### config.mk
export PLATFORM = asap7
export DESIGN_NAME = pulse_gen
export DESIGN_NICKNAME = d
export VERILOG_FILES = /design/src/rtl/pulse_pkg.sv /design/src/rtl/pulse_timer.sv /design/src/rtl/pulse_gen.sv
export SDC_FILE = /design/constraint.sdc
export NUM_CORES = 1
export LEC_CHECK = 0
export ABC_AREA = 1
export BUFFER_PORTS_ARGS = -buffer_cell BUFx2_ASAP7_75t_R
export CORE_MARGIN = 1
export CORE_UTILIZATION = 60
export CORNER = BC
export CTS_CLUSTER_DIAMETER = 20
export DETAILED_ROUTE_END_ITERATION = 6
export GPL_TIMING_DRIVEN = 0
export PLACE_DENSITY = 0.82
export SETUP_SLACK_MARGIN = 20.0
export SLEW_MARGIN = 20
export SYNTH_ARGS = -nofsm -noshare
export SYNTH_HDL_FRONTEND = slang
export SYNTH_SLANG_ARGS = --single-unit
### constraint.sdc
# times in ps, capacitances in fF
create_clock -name clk -period 600 [get_ports clk]
set_clock_uncertainty 15 [all_clocks]
set_input_delay 30 -clock clk [delete_from_list [all_inputs] [get_ports clk]]
set_output_delay 30 -clock clk [all_outputs]
set_load 5 [all_outputs]
### src/rtl/pulse_pkg.sv
// pulse_pkg: shared state encoding and board constants for the pulse generator
package pulse_pkg;

    typedef enum logic [1:0] {
        IDLE = 2'd0,
        LOW  = 2'd1,
        HIGH = 2'd2,
        FIN  = 2'd3
    } state_e;

    // Shortest low the 8-bit input debouncer on the pulse-meter path accepts
    localparam int DEB_MIN_LOW = 256;
    localparam int SYS_CLK_HZ  = 1843200;

endpackage

### src/rtl/pulse_timer.sv
// pulse_timer: loadable down-counter that stops at zero and flags it
module pulse_timer #(
    parameter int CNT_W = 16
) (
    input  logic             clk,
    input  logic             rst_n,
    input  logic             load,
    input  logic             en,
    input  logic [CNT_W-1:0] load_val,
    output logic             zero
);

    logic [CNT_W-1:0] cnt_q;

    // Load wins over counting; counting halts at zero so it never wraps
    always_ff @(posedge clk or negedge rst_n) begin
        if (!rst_n) begin
            cnt_q <= '0;
        end else if (load) begin
            cnt_q <= load_val;
        end else if (en && cnt_q != '0) begin
            cnt_q <= cnt_q - CNT_W'(1);
        end
    end

    assign zero = (cnt_q == '0);

endmodule

### src/rtl/pulse_gen.sv
// pulse_gen: active-low pulse-train generator; define PULSEGEN_ABORT_EN to add the abort input
module pulse_gen
    import pulse_pkg::*;
#(
    parameter int CNT_W = 16,
    parameter int NUM_W = 8
) (
    input  logic             clk,
    input  logic             rst_n,
    input  logic             start,
`ifdef PULSEGEN_ABORT_EN
    input  logic             abort,
`endif
    input  logic [NUM_W-1:0] num,
    input  logic [CNT_W-1:0] low_cyc,
    input  logic [CNT_W-1:0] high_cyc,
    output logic             ready,
    output logic             busy,
    output logic             done,
    output logic             pout
);

    state_e           state_q;
    logic [NUM_W-1:0] rem_q;
    logic [CNT_W-1:0] low_q, high_q;
    logic [CNT_W-1:0] low_in, high_in, tmr_val;
    logic             ready_q, busy_q, done_q, pout_q, abort_q;
    logic             abort_w, accept, tmr_load, tmr_en, tmr_zero;

`ifdef PULSEGEN_ABORT_EN
    assign abort_w = abort;
`else
    assign abort_w = 1'b0;
`endif

    // Phase timer holds (width-1); it is reloaded on accept and at every phase end
    always_comb begin
        accept   = (state_q == IDLE) && start;
        low_in   = (low_cyc == '0) ? '0 : low_cyc - CNT_W'(1);
        high_in  = (high_cyc == '0) ? '0 : high_cyc - CNT_W'(1);
        tmr_en   = (state_q == LOW) || (state_q == HIGH);
        tmr_load = accept || (tmr_en && tmr_zero);
        tmr_val  = (state_q == IDLE) ? low_in : (state_q == LOW) ? high_q : low_q;
    end

    pulse_timer #(.CNT_W(CNT_W)) u_timer (
        .clk      (clk),
        .rst_n    (rst_n),
        .load     (tmr_load),
        .en       (tmr_en),
        .load_val (tmr_val),
        .zero     (tmr_zero)
    );

    // Sequencer with all outputs registered so pout never sees an input combinationally
    always_ff @(posedge clk or negedge rst_n) begin
        if (!rst_n) begin
            state_q <= IDLE;
            rem_q   <= '0;
            low_q   <= '0;
            high_q  <= '0;
            abort_q <= 1'b0;
            pout_q  <= 1'b1;
            ready_q <= 1'b1;
            busy_q  <= 1'b0;
            done_q  <= 1'b0;
        end else begin
            case (state_q)
                IDLE: if (start) begin
                    low_q   <= low_in;
                    high_q  <= high_in;
                    rem_q   <= num;
                    abort_q <= 1'b0;
                    ready_q <= 1'b0;
                    if (num == '0) begin
                        state_q <= FIN;
                        done_q  <= 1'b1;
                    end else begin
                        state_q <= LOW;
                        pout_q  <= 1'b0;
                        busy_q  <= 1'b1;
                    end
                end
                LOW: begin
                    // An abort is remembered so the current low still completes in full
                    if (abort_w) abort_q <= 1'b1;
                    if (tmr_zero) begin
                        rem_q  <= rem_q - NUM_W'(1);
                        pout_q <= 1'b1;
                        if (abort_q || abort_w) begin
                            state_q <= FIN;
                            busy_q  <= 1'b0;
                            done_q  <= 1'b1;
                        end else begin
                            state_q <= HIGH;
                        end
                    end
                end
                HIGH: begin
                    if (abort_w || (tmr_zero && rem_q == '0)) begin
                        state_q <= FIN;
                        busy_q  <= 1'b0;
                        done_q  <= 1'b1;
                    end else if (tmr_zero) begin
                        state_q <= LOW;
                        pout_q  <= 1'b0;
                    end
                end
                FIN: begin
                    state_q <= IDLE;
                    done_q  <= 1'b0;
                    ready_q <= 1'b1;
                    abort_q <= 1'b0;
                end
            endcase
        end
    end

    assign ready = ready_q;
    assign busy  = busy_q;
    assign done  = done_q;
    assign pout  = pout_q;

endmodule

==> out/metrics.cfg, run 1 <==
[critical_path]
reg2reg_slack_ps=371
r2r_cells=9
worstSetupPathType=flop to flop
cp.required_ps=617
start_kind=flop
r2r_end=u_timer.cnt_q[15]
worstPathMaxFanout=6
critPathArrivalTime_ps=247
crit_path_end_kind=flop
crit-reg2reg-launch=u_timer.cnt_q[0]

[finish]
drive_gt1_share_pct=28.3
filler_cell_count=596
area_growth_pct=17.5
diodes=0
fin_cells=752
finalNetCount=712
multi_input_area_um2=40.6
regArea_um2=23.5
layout_common_cells=BUFx2 (83), NOR2x1 (67), DFFASRHQNx1 (62), TIEHIx1 (62)
mostFrequentLayoutCell=BUFx2

[synth]
syn_area_per_cell_um2=0.132
synth_top_area_share_pct=33.9
syn_area_um2=69.3
synth_ff_type=DFFASRHQNx1
synth.distinct_cells=35
async_reset_ff_share_pct=100
yosys.area.top_type=DFFASRHQNx1
ys_seq_area_share_pct=33.9
syn-instance-count=527
yosysWarnings=1
synthTopCellsByArea=DFFASRHQNx1 (34%), OAI21x1 (8.9%), NOR2x1 (8.5%)
ys_ff_latch=62

[power]
p_sw_uw=79.6
p_int_uw=219
power_frac_comb_pct=13.1
vdd_drop_max_mv=1.74
sw_frac_of_total_pct=26.7
clock_power_share_pct=48.2
power_frac_seq_pct=38.7
p_leak_nw=50.5
power_density_nw_per_um2=3660

[clocking]
clock-root-buffer=BUFx4
numCtsBuffers=9
clock_sinks=62
ctsHtreeMaxLevel=3
clockBufferDepth=2
cts_tree=built
path_clk_slew_ps=16
clock_latency_ps=46

[floorplanning]
dieWidth_um=12.7
core_area_um2=113
ios=47
num_rows=39
initial_core_util_pct=61.6
die_height_um=12.7
die_area_um2=163

[sta]
finalMaxSlewViolations=0
fmax_mhz=4360
relSlewSlack_pct=24.6
period_share_pct=38.2
setup-violations-final=0
period_minus_slack_ps=229
hold_viol=2
rsz0062_at_grt=false
tightest_slew_ps=241
finalSetupTns_ps=0
holdWs_ps=-0.208

[outcome]
outcome=finished with violations
violations=negative hold slack

[run]
max_cap_violations=0

[grt]
grt_pass1_vias=4802
gr-usage-all-layers_pct=10.4
grt_overflow_total=0
grt_max_degree=63
grt_first_pass_wirelength_mm=2.23

[drt]
route.detailed.drc=0
detail-route-antenna-nets=0
vias=5011
routedWlPerCell_um=1.79
routed_wl_mm=1.35
drt_iter0_markers=86
drt_pre_antenna_iters=4
via_per_inst=6.66

[place]
io_buffers=46
place.detailed.hpwl_mm=1.05
dp_cells=712
gp_congestion=0.574

[worst_hold_path]
hp-class=input pin to async pin

==> cell usage after synthesis (3+ instances only) <==
cell         instances
OAI22x1             11
INVx1               55
OR2x2                3
OA21x2              14
XOR2x2              20
AOI21x1             28
NOR2x1              67
NOR3x1               3
AND3x1              12
NAND3x1              6
AND2x2              15
OAI21x1             53
BUFx6f               6
OA22x2               5
OR4x1                9
AOI22x1              3
NOR2x2               9
NAND2x1             55
XNOR2x2              5
INVx2                5
AO21x1              54
DFFASRHQNx1         62
BUFx2               12
==> layer usage <==
layer / vias up / wire length (um) / global-route usage (%)
M1: 1954 / - / -
M2: 2713 / 467 / 23.8
M3: 298 / 696 / 21.6
M4: 46 / 136 / 2.02
M5: 0 / 48 / 3.56
M6: 0 / 0 / 0
M7: - / 0 / 0
==> area by class of cell <==
type | count | area share, %
multi-input combinational | 380 | 49.8
clock buffer | 15 | 2.50
buffer | 22 | 2.83
clock inverter | 1 | 0.0895
tie | 62 | 3.33
inverter | 62 | 3.51
timing repair buffer | 70 | 6.26
sequential | 62 | 28.8
tap | 78 | 2.79
==> what timing repair did <==
| action | in CTS | in global routing |
|---|---|---|
| setup buffers | 0 | 0 |
| resized for setup | 0 | 0 |
| setup endpoints to repair | 0 | 0 |
| hold buffers | 24 | 0 |
| endpoints found under the hold margin | 18 | 0 |
==> through the flow <==
step                instance area, um^2  hold slack, ps  utilization (%)  total power [mW]  setup WS, ps
floorplan                          72.0           -10.8                -             0.140           389
global route                       81.5           0.385             72.4             0.306           361
CTS                                81.5            1.12             72.4             0.298           370
global placement                   77.6            24.6             68.9             0.154           375
finish                             81.5          -0.208             72.4             0.298           371
detailed placement                 77.6            25.6             68.9             0.154           373
==> worst max-delay path, cell delays in order, from the launching register on <==
cell and delay (ps):
DFFASRHQNx1 54, NAND2x2 20, NOR2x2 18, NAND2x2 25
NOR2x1 17, NAND2x1 15, OAI21x1 17, NOR2x1 12
NOR2x1 10, OAI21x1 10
==> how the worst max path moves through the flow <==
stage | startpoint | endpoint
floorplan | u_timer.cnt_q[0] | u_timer.cnt_q[9]
global placement | u_timer.cnt_q[0] | u_timer.cnt_q[15]
detailed placement | u_timer.cnt_q[0] | u_timer.cnt_q[15]
CTS | u_timer.cnt_q[0] | u_timer.cnt_q[8]
global route | u_timer.cnt_q[0] | u_timer.cnt_q[8]
finish | u_timer.cnt_q[0] | u_timer.cnt_q[15]
==> registers in the layout, indices dropped and copies added, names as in the netlist <==
name / count
high_q: 16
low_q: 16
u_timer.cnt_q: 16
rem_q: 8
state_q: 2
busy: 1
done: 1
pout: 1
ready: 1
==> logic make-up (layout without fill, tap and decap cells) <==
family	count (synthesis)	in the layout	share of synthesized area, %
XOR/XNOR	25	25	5.78
buffers and inverters	84	170	7.44
AO/OA/AOI/OAI	172	172	27.3
other	1	62	0.0631
AND/OR/NAND/NOR	183	183	25.5
flip-flops	62	62	33.9
==> power groups by stage <==
| stage | clock network (mW) | logic (mW) | registers, mW |
|---|---|---|---|
| detailed placement | 0 | 0.0360 | 0.118 |
| CTS | 0.144 | 0.0388 | 0.115 |
| finish | 0.144 | 0.0391 | 0.115 |
| global route | 0.149 | 0.0409 | 0.115 |
| floorplan | 0 | 0.0218 | 0.118 |
| global placement | 0 | 0.0356 | 0.118 |
Power figures use the tool's default switching activity.
==> run 2: changes to the inputs <==
CORE_UTILIZATION = 55   (was 60)
PLACE_DENSITY = 0.79   (was 0.82)
clock period = 190 ps   (was 600 ps; I/O delays follow)
==> run 2 against run 1 <==
The flow finishes with violations (negative hold slack, negative setup slack). Maximum frequency is 6.6% higher. Critical path depth stayed put. Clock power grew to 3.2 times the previous value. Largest power group unchanged. Worst hold slack worse by 2.7 ps. Sequential share of layout area is 4.4 points lower. Final cell count is 18% higher. Combinational power grew to 4.1 times the previous value.
==> out/metrics.cfg, run 2 (synthesis results as in run 1) <==
[sta]
rsz0062_at_grt=true
tightest_slew_ps=216
worst_slack_ps=-25.2
relSlewSlack_pct=32.6
period_minus_slack_ps=215
fmax_mhz=4650
holdWs_ps=-2.87
period_share_pct=113
finalMaxSlewViolations=0
hold_viol=12
setup-violations-final=57

[clocking]
clockBufferDepth=2
clock_latency_ps=47
clock_sinks=62
numCtsBuffers=9
cts_tree=built
path_clk_slew_ps=16
clock-root-buffer=BUFx4
ctsHtreeMaxLevel=3

[power]
p_sw_uw=270
power_density_nw_per_um2=10200
sw_frac_of_total_pct=27.4
vdd_drop_max_mv=12.4
power_frac_seq_pct=36.9
power_frac_comb_pct=16.4
p_int_uw=716
p_leak_nw=68.2
clock_power_share_pct=46.6

[floorplanning]
initial_core_util_pct=56.0
dieWidth_um=13.2
die_area_um2=175
num_rows=41
ios=47
core_area_um2=124
die_height_um=13.2

[critical_path]
worstPathMaxFanout=5
crit_path_max_incr_delay_ps=50
critPathArrivalTime_ps=233
crit_chain=NAND2x2, NOR2x2, NAND2x2, NOR2x1, NAND2x1, OAI21x1, NOR2x1, NOR2x1, OAI21x1
path_delay_family=simple AND/OR/NAND/NOR gates
start_kind=flop
path_buf_inv=0
slowest_stage=DFFASRHQNx1
crit_path_end_kind=flop
cpMostUsedCell=NOR2x1
worstSetupPathType=flop to flop
cp.required_ps=208

[run]
max_cap_violations=0

[drt]
detail-route-antenna-nets=0
wl_m2_um=538
via_per_inst=6.64
m4WireLength_um=170
drt_iter0_markers=110
routedWlPerCell_um=1.90
routed_wl_mm=1.68
vias=5898
wl_m3_um=925
drt_pre_antenna_iters=4
route.detailed.drc=0

[outcome]
violations=negative hold slack, negative setup slack
outcome=finished with violations

[place]
dp_cells=716
gp_congestion=0.565
place_area_um2=78.3
io_buffers=46
place.detailed.hpwl_mm=1.07

[grt]
grt_max_degree=63
grt_pass1_vias=5532
grt_overflow_total=0
grt_first_pass_wirelength_mm=2.59
gr-usage-all-layers_pct=11.4

[finish]
layout_common_cells=BUFx2 (145), DFFASRHQNx1 (62), TIEHIx1 (62), AO21x1 (53), OAI21x1 (53)
drive_gt1_share_pct=44.4
final_area_um2=96.2
reg_top3=high_q (16), low_q (16), u_timer.cnt_q (16)
filler_cell_count=526
mostFrequentLayoutCell=BUFx2
finalNetCount=844
diodes=0
area_growth_pct=38.8
fin_cells=888

[worst_hold_path]
hp-class=input pin to async pin

run 2: changes by cell type in the layout (fill, tap and decap cells not counted), sizes merged:
cell	change
BUF	+132
run 2: worst reg2reg max path: stages, from the launching register on:
cell and delay, ps:
DFFASRHQNx1 50, NAND2x2 17, NOR2x2 14, NAND2x2 18
NOR2x1 17, NAND2x1 18, OAI21x1 18, NOR2x1 14
NOR2x1 11, OAI21x1 10
run 2: per-layer routing:
layer	vias up	share of wire, %	global-route usage (%)
M1	2216	-	-
M2	3263	32	24.3
M3	371	55	25.6
M4	48	10	2.43
M5	0	2.9	3.03
M6	0	0	0
M7	-	0	0
run 2: power groups by stage:
stage	sequential, mW	clock, mW	combinational [mW]
3_3_place_gp	0.374	0	0.113
5_1_grt	0.364	0.474	0.169
4_1_cts	0.364	0.458	0.158
2_1_floorplan	0.373	0	0.0689
6_report	0.364	0.460	0.162
3_5_place_dp	0.374	0	0.114
run 2: cell type report:
| class | instances | area (um^2) | share of cell area (%) |
|---|---|---|---|
| sequential | 62 | 23.5 | 24.4 |
| clock buffer | 15 | 2.04 | 2.12 |
| timing repair buffer | 202 | 16.7 | 17.3 |
| tie | 62 | 2.71 | 2.82 |
| multi-input combinational | 380 | 42.6 | 44.3 |
| clock inverter | 1 | 0.0729 | 0.0758 |
| buffer | 22 | 3.21 | 3.33 |
| tap | 82 | 2.39 | 2.48 |
| inverter | 62 | 3.02 | 3.14 |
run 2: per-stage QoR:
| stage | power (mW) | setup TNS [ps] | util [%] | setup slack (ps) |
|---|---|---|---|---|
| floorplan | 0.442 | -343 | - | -18.4 |
| global placement | 0.487 | -822 | 63.3 | -34.7 |
| detailed placement | 0.488 | -890 | 63.3 | -35.4 |
| CTS | 0.980 | -536 | 74.2 | -22.4 |
| global route | 1.01 | -910 | 77.8 | -28.7 |
| finish | 0.985 | -650 | 77.8 | -25.2 |
run 2: final timing paths:
kind / startpoint / end / slack, ps / cells past startpoint
max: u_timer.cnt_q[1] / u_timer.cnt_q[15] / -25 / 9
min: rst_n / rem_q[3] / -3 / 2
max reg2reg: u_timer.cnt_q[1] / u_timer.cnt_q[15] / -25 / 9
min reg2reg: done / done / 25 / 1
max in group asynchronous: rst_n / pout / 97 / 2
min in group clk: low_cyc[2] / low_q[2] / 0.6 / 5
run 2: repair_timing:
item,CTS,global route
gates resized for setup,42,24
cloned,3,2
hold buffers,92,0
endpoints found under the setup margin,56,62
hold endpoints to repair,96,0
pin swaps,17,29
setup buffers,28,31
==> run 3: changes to the inputs <==
REMOVE_ABC_BUFFERS = 1   (was unset)
==> run 3 against run 2 <==
The run ends with negative setup slack unresolved. Combinational power about the same. Sequential share of layout area decreased by 0.088 points. Largest power group unchanged. Die area unchanged. Largest cell class unchanged.
==> out/metrics.cfg, run 3 (synthesis results as in run 1) <==
[clocking]
clockBufferDepth=2
numCtsBuffers=9
ctsHtreeMaxLevel=3
path_clk_slew_ps=15
clock-root-buffer=BUFx4
clock_sinks=62
clock_latency_ps=47
cts_tree=built

[power]
power_density_nw_per_um2=9510
vdd_drop_max_mv=7.85
p_leak_nw=69.9

[place]
place_ws_ps=-210
place_area_um2=75.4
place.detailed.hpwl_um=970
dp_cells=694
gp_congestion=0.557
io_buffers=46

[run]
max_cap_violations=0

[finish]
filler_cell_count=453
final_area_um2=96.6
finalNetCount=852
multi_input_area_um2=42.3
mostFrequentLayoutCell=BUFx2
reg_top3=high_q (16), low_q (16), u_timer.cnt_q (16)
layout_common_cells=BUFx2 (144), DFFASRHQNx1 (62), TIEHIx1 (62), NOR2x1 (56)
area_growth_pct=39.3
regArea_um2=23.5
fin_cells=894
drive_gt1_share_pct=43.3
diodes=0

[grt]
gr-usage-all-layers_pct=11.7
grt_overflow_total=0
grt_max_degree=63
grt_first_pass_wirelength_mm=2.67
grt_pass1_vias=5570

[critical_path]
slowest_stage=DFFASRHQNx1
cp.required_ps=207
crit_chain=NAND2x2, NOR2x2, NAND2x2, BUFx3, OAI21x1, AND3x4, AO21x1, NAND2x1
start_kind=flop
cpMostUsedCell=NAND2x2
crit_path_end_kind=flop
path_buf_inv=1
path_delay_family=simple AND/OR/NAND/NOR gates
critPathArrivalTime_ps=238
worstPathMaxFanout=8
crit_path_max_incr_delay_ps=51
worstSetupPathType=flop to flop

[drt]
routed_wl_mm=1.90
drt_pre_antenna_iters=4
wl_m3_mm=1.06
m4WireLength_um=229
vias=6112
routedWlPerCell_um=2.13
route.detailed.drc=0
via_per_inst=6.84
drt_iter0_markers=132
highest_layer=M5
detail-route-antenna-nets=0
wl_m2_um=537

[sta]
setup-violations-final=55
worst_slack_ps=-30.3
relSlewSlack_pct=31.6
finalSetupTns_ps=-770
holdWs_ps=1.28
finalMaxSlewViolations=0
period_minus_slack_ps=220
tightest_slew_ps=219
rsz0062_at_grt=true
fmax_mhz=4540
period_share_pct=116
hold_viol=0

[outcome]
outcome=finished with violations
violations=negative setup slack

[floorplanning]
die_height_um=13.2
die_area_um2=175
dieWidth_um=13.2
num_rows=41
core_area_um2=124
initial_core_util_pct=56.0
ios=47

[worst_hold_path]
hp-class=input pin to flop

-- run 3: per-layer routing --
| layer | vias up | GRT usage, % |
|---|---|---|
| M1 | 2237 | - |
| M5 | 0 | 3.31 |
| M6 | 0 | 0 |
| M7 | - | 0 |
| M3 | 492 | 26.0 |
| M2 | 3301 | 25.0 |
| M4 | 82 | 2.83 |
-- run 3: path summary, 6_finish.rpt --
check	from	cells after the start	end	slack [ps]
max in group asynchronous	rst_n	3	pout	78
min in group asynchronous	rst_n	3	rem_q[5]	5
min	low_cyc[4]	5	low_q[4]	1
max	u_timer.cnt_q[0]	8	rem_q[6]	-30
max reg2reg	u_timer.cnt_q[0]	8	rem_q[6]	-30
min reg2reg	busy	1	busy	25
-- run 3: power breakdown --
| group | total (mW) | switching (mW) | leakage (nW) | internal (mW) |
|---|---|---|---|---|
| clock network | 0.391 | 0.171 | 1.38 | 0.220 |
| logic | 0.163 | 0.0850 | 61.1 | 0.0778 |
| registers | 0.364 | 0 | 7.39 | 0.364 |
-- run 3: what timing repair did --
item	4_1_cts	5_1_grt
resized for setup	48	41
hold buffers	95	1
setup buffers	50	32
hold endpoints to repair	107	1
pin swaps	25	34
gates cloned	4	4
endpoints found under the setup margin	62	59
-- run 3: through the flow --
| stage | util (%) | power, mW |
|---|---|---|
| after floorplan | - | 0.439 |
| after global placement | 61.0 | 0.485 |
| after detailed placement | 61.0 | 0.486 |
| after CTS | 73.9 | 0.909 |
| after global routing | 78.0 | 0.936 |
| final | 78.0 | 0.918 |
-- run 3: cell type report --
class | instances | share of cell area (%)
clock buffers | 14 | 1.77
inverters | 62 | 3.28
multi-input cells | 383 | 43.8
flip-flops and latches | 62 | 24.3
well taps | 82 | 2.48
tie cells | 62 | 2.81
repair buffers | 226 | 21.1
repair inverters | 3 | 0.393
-- run 3: worst register-to-register path, delay by kind of cell (launching register included) --
family / cells / stage delay [ps]
DFF: 1 / 51
AOI/OAI and AO/OA: 2 / 36
buffers and inverters: 1 / 17
and+or+nand+nor: 5 / 88
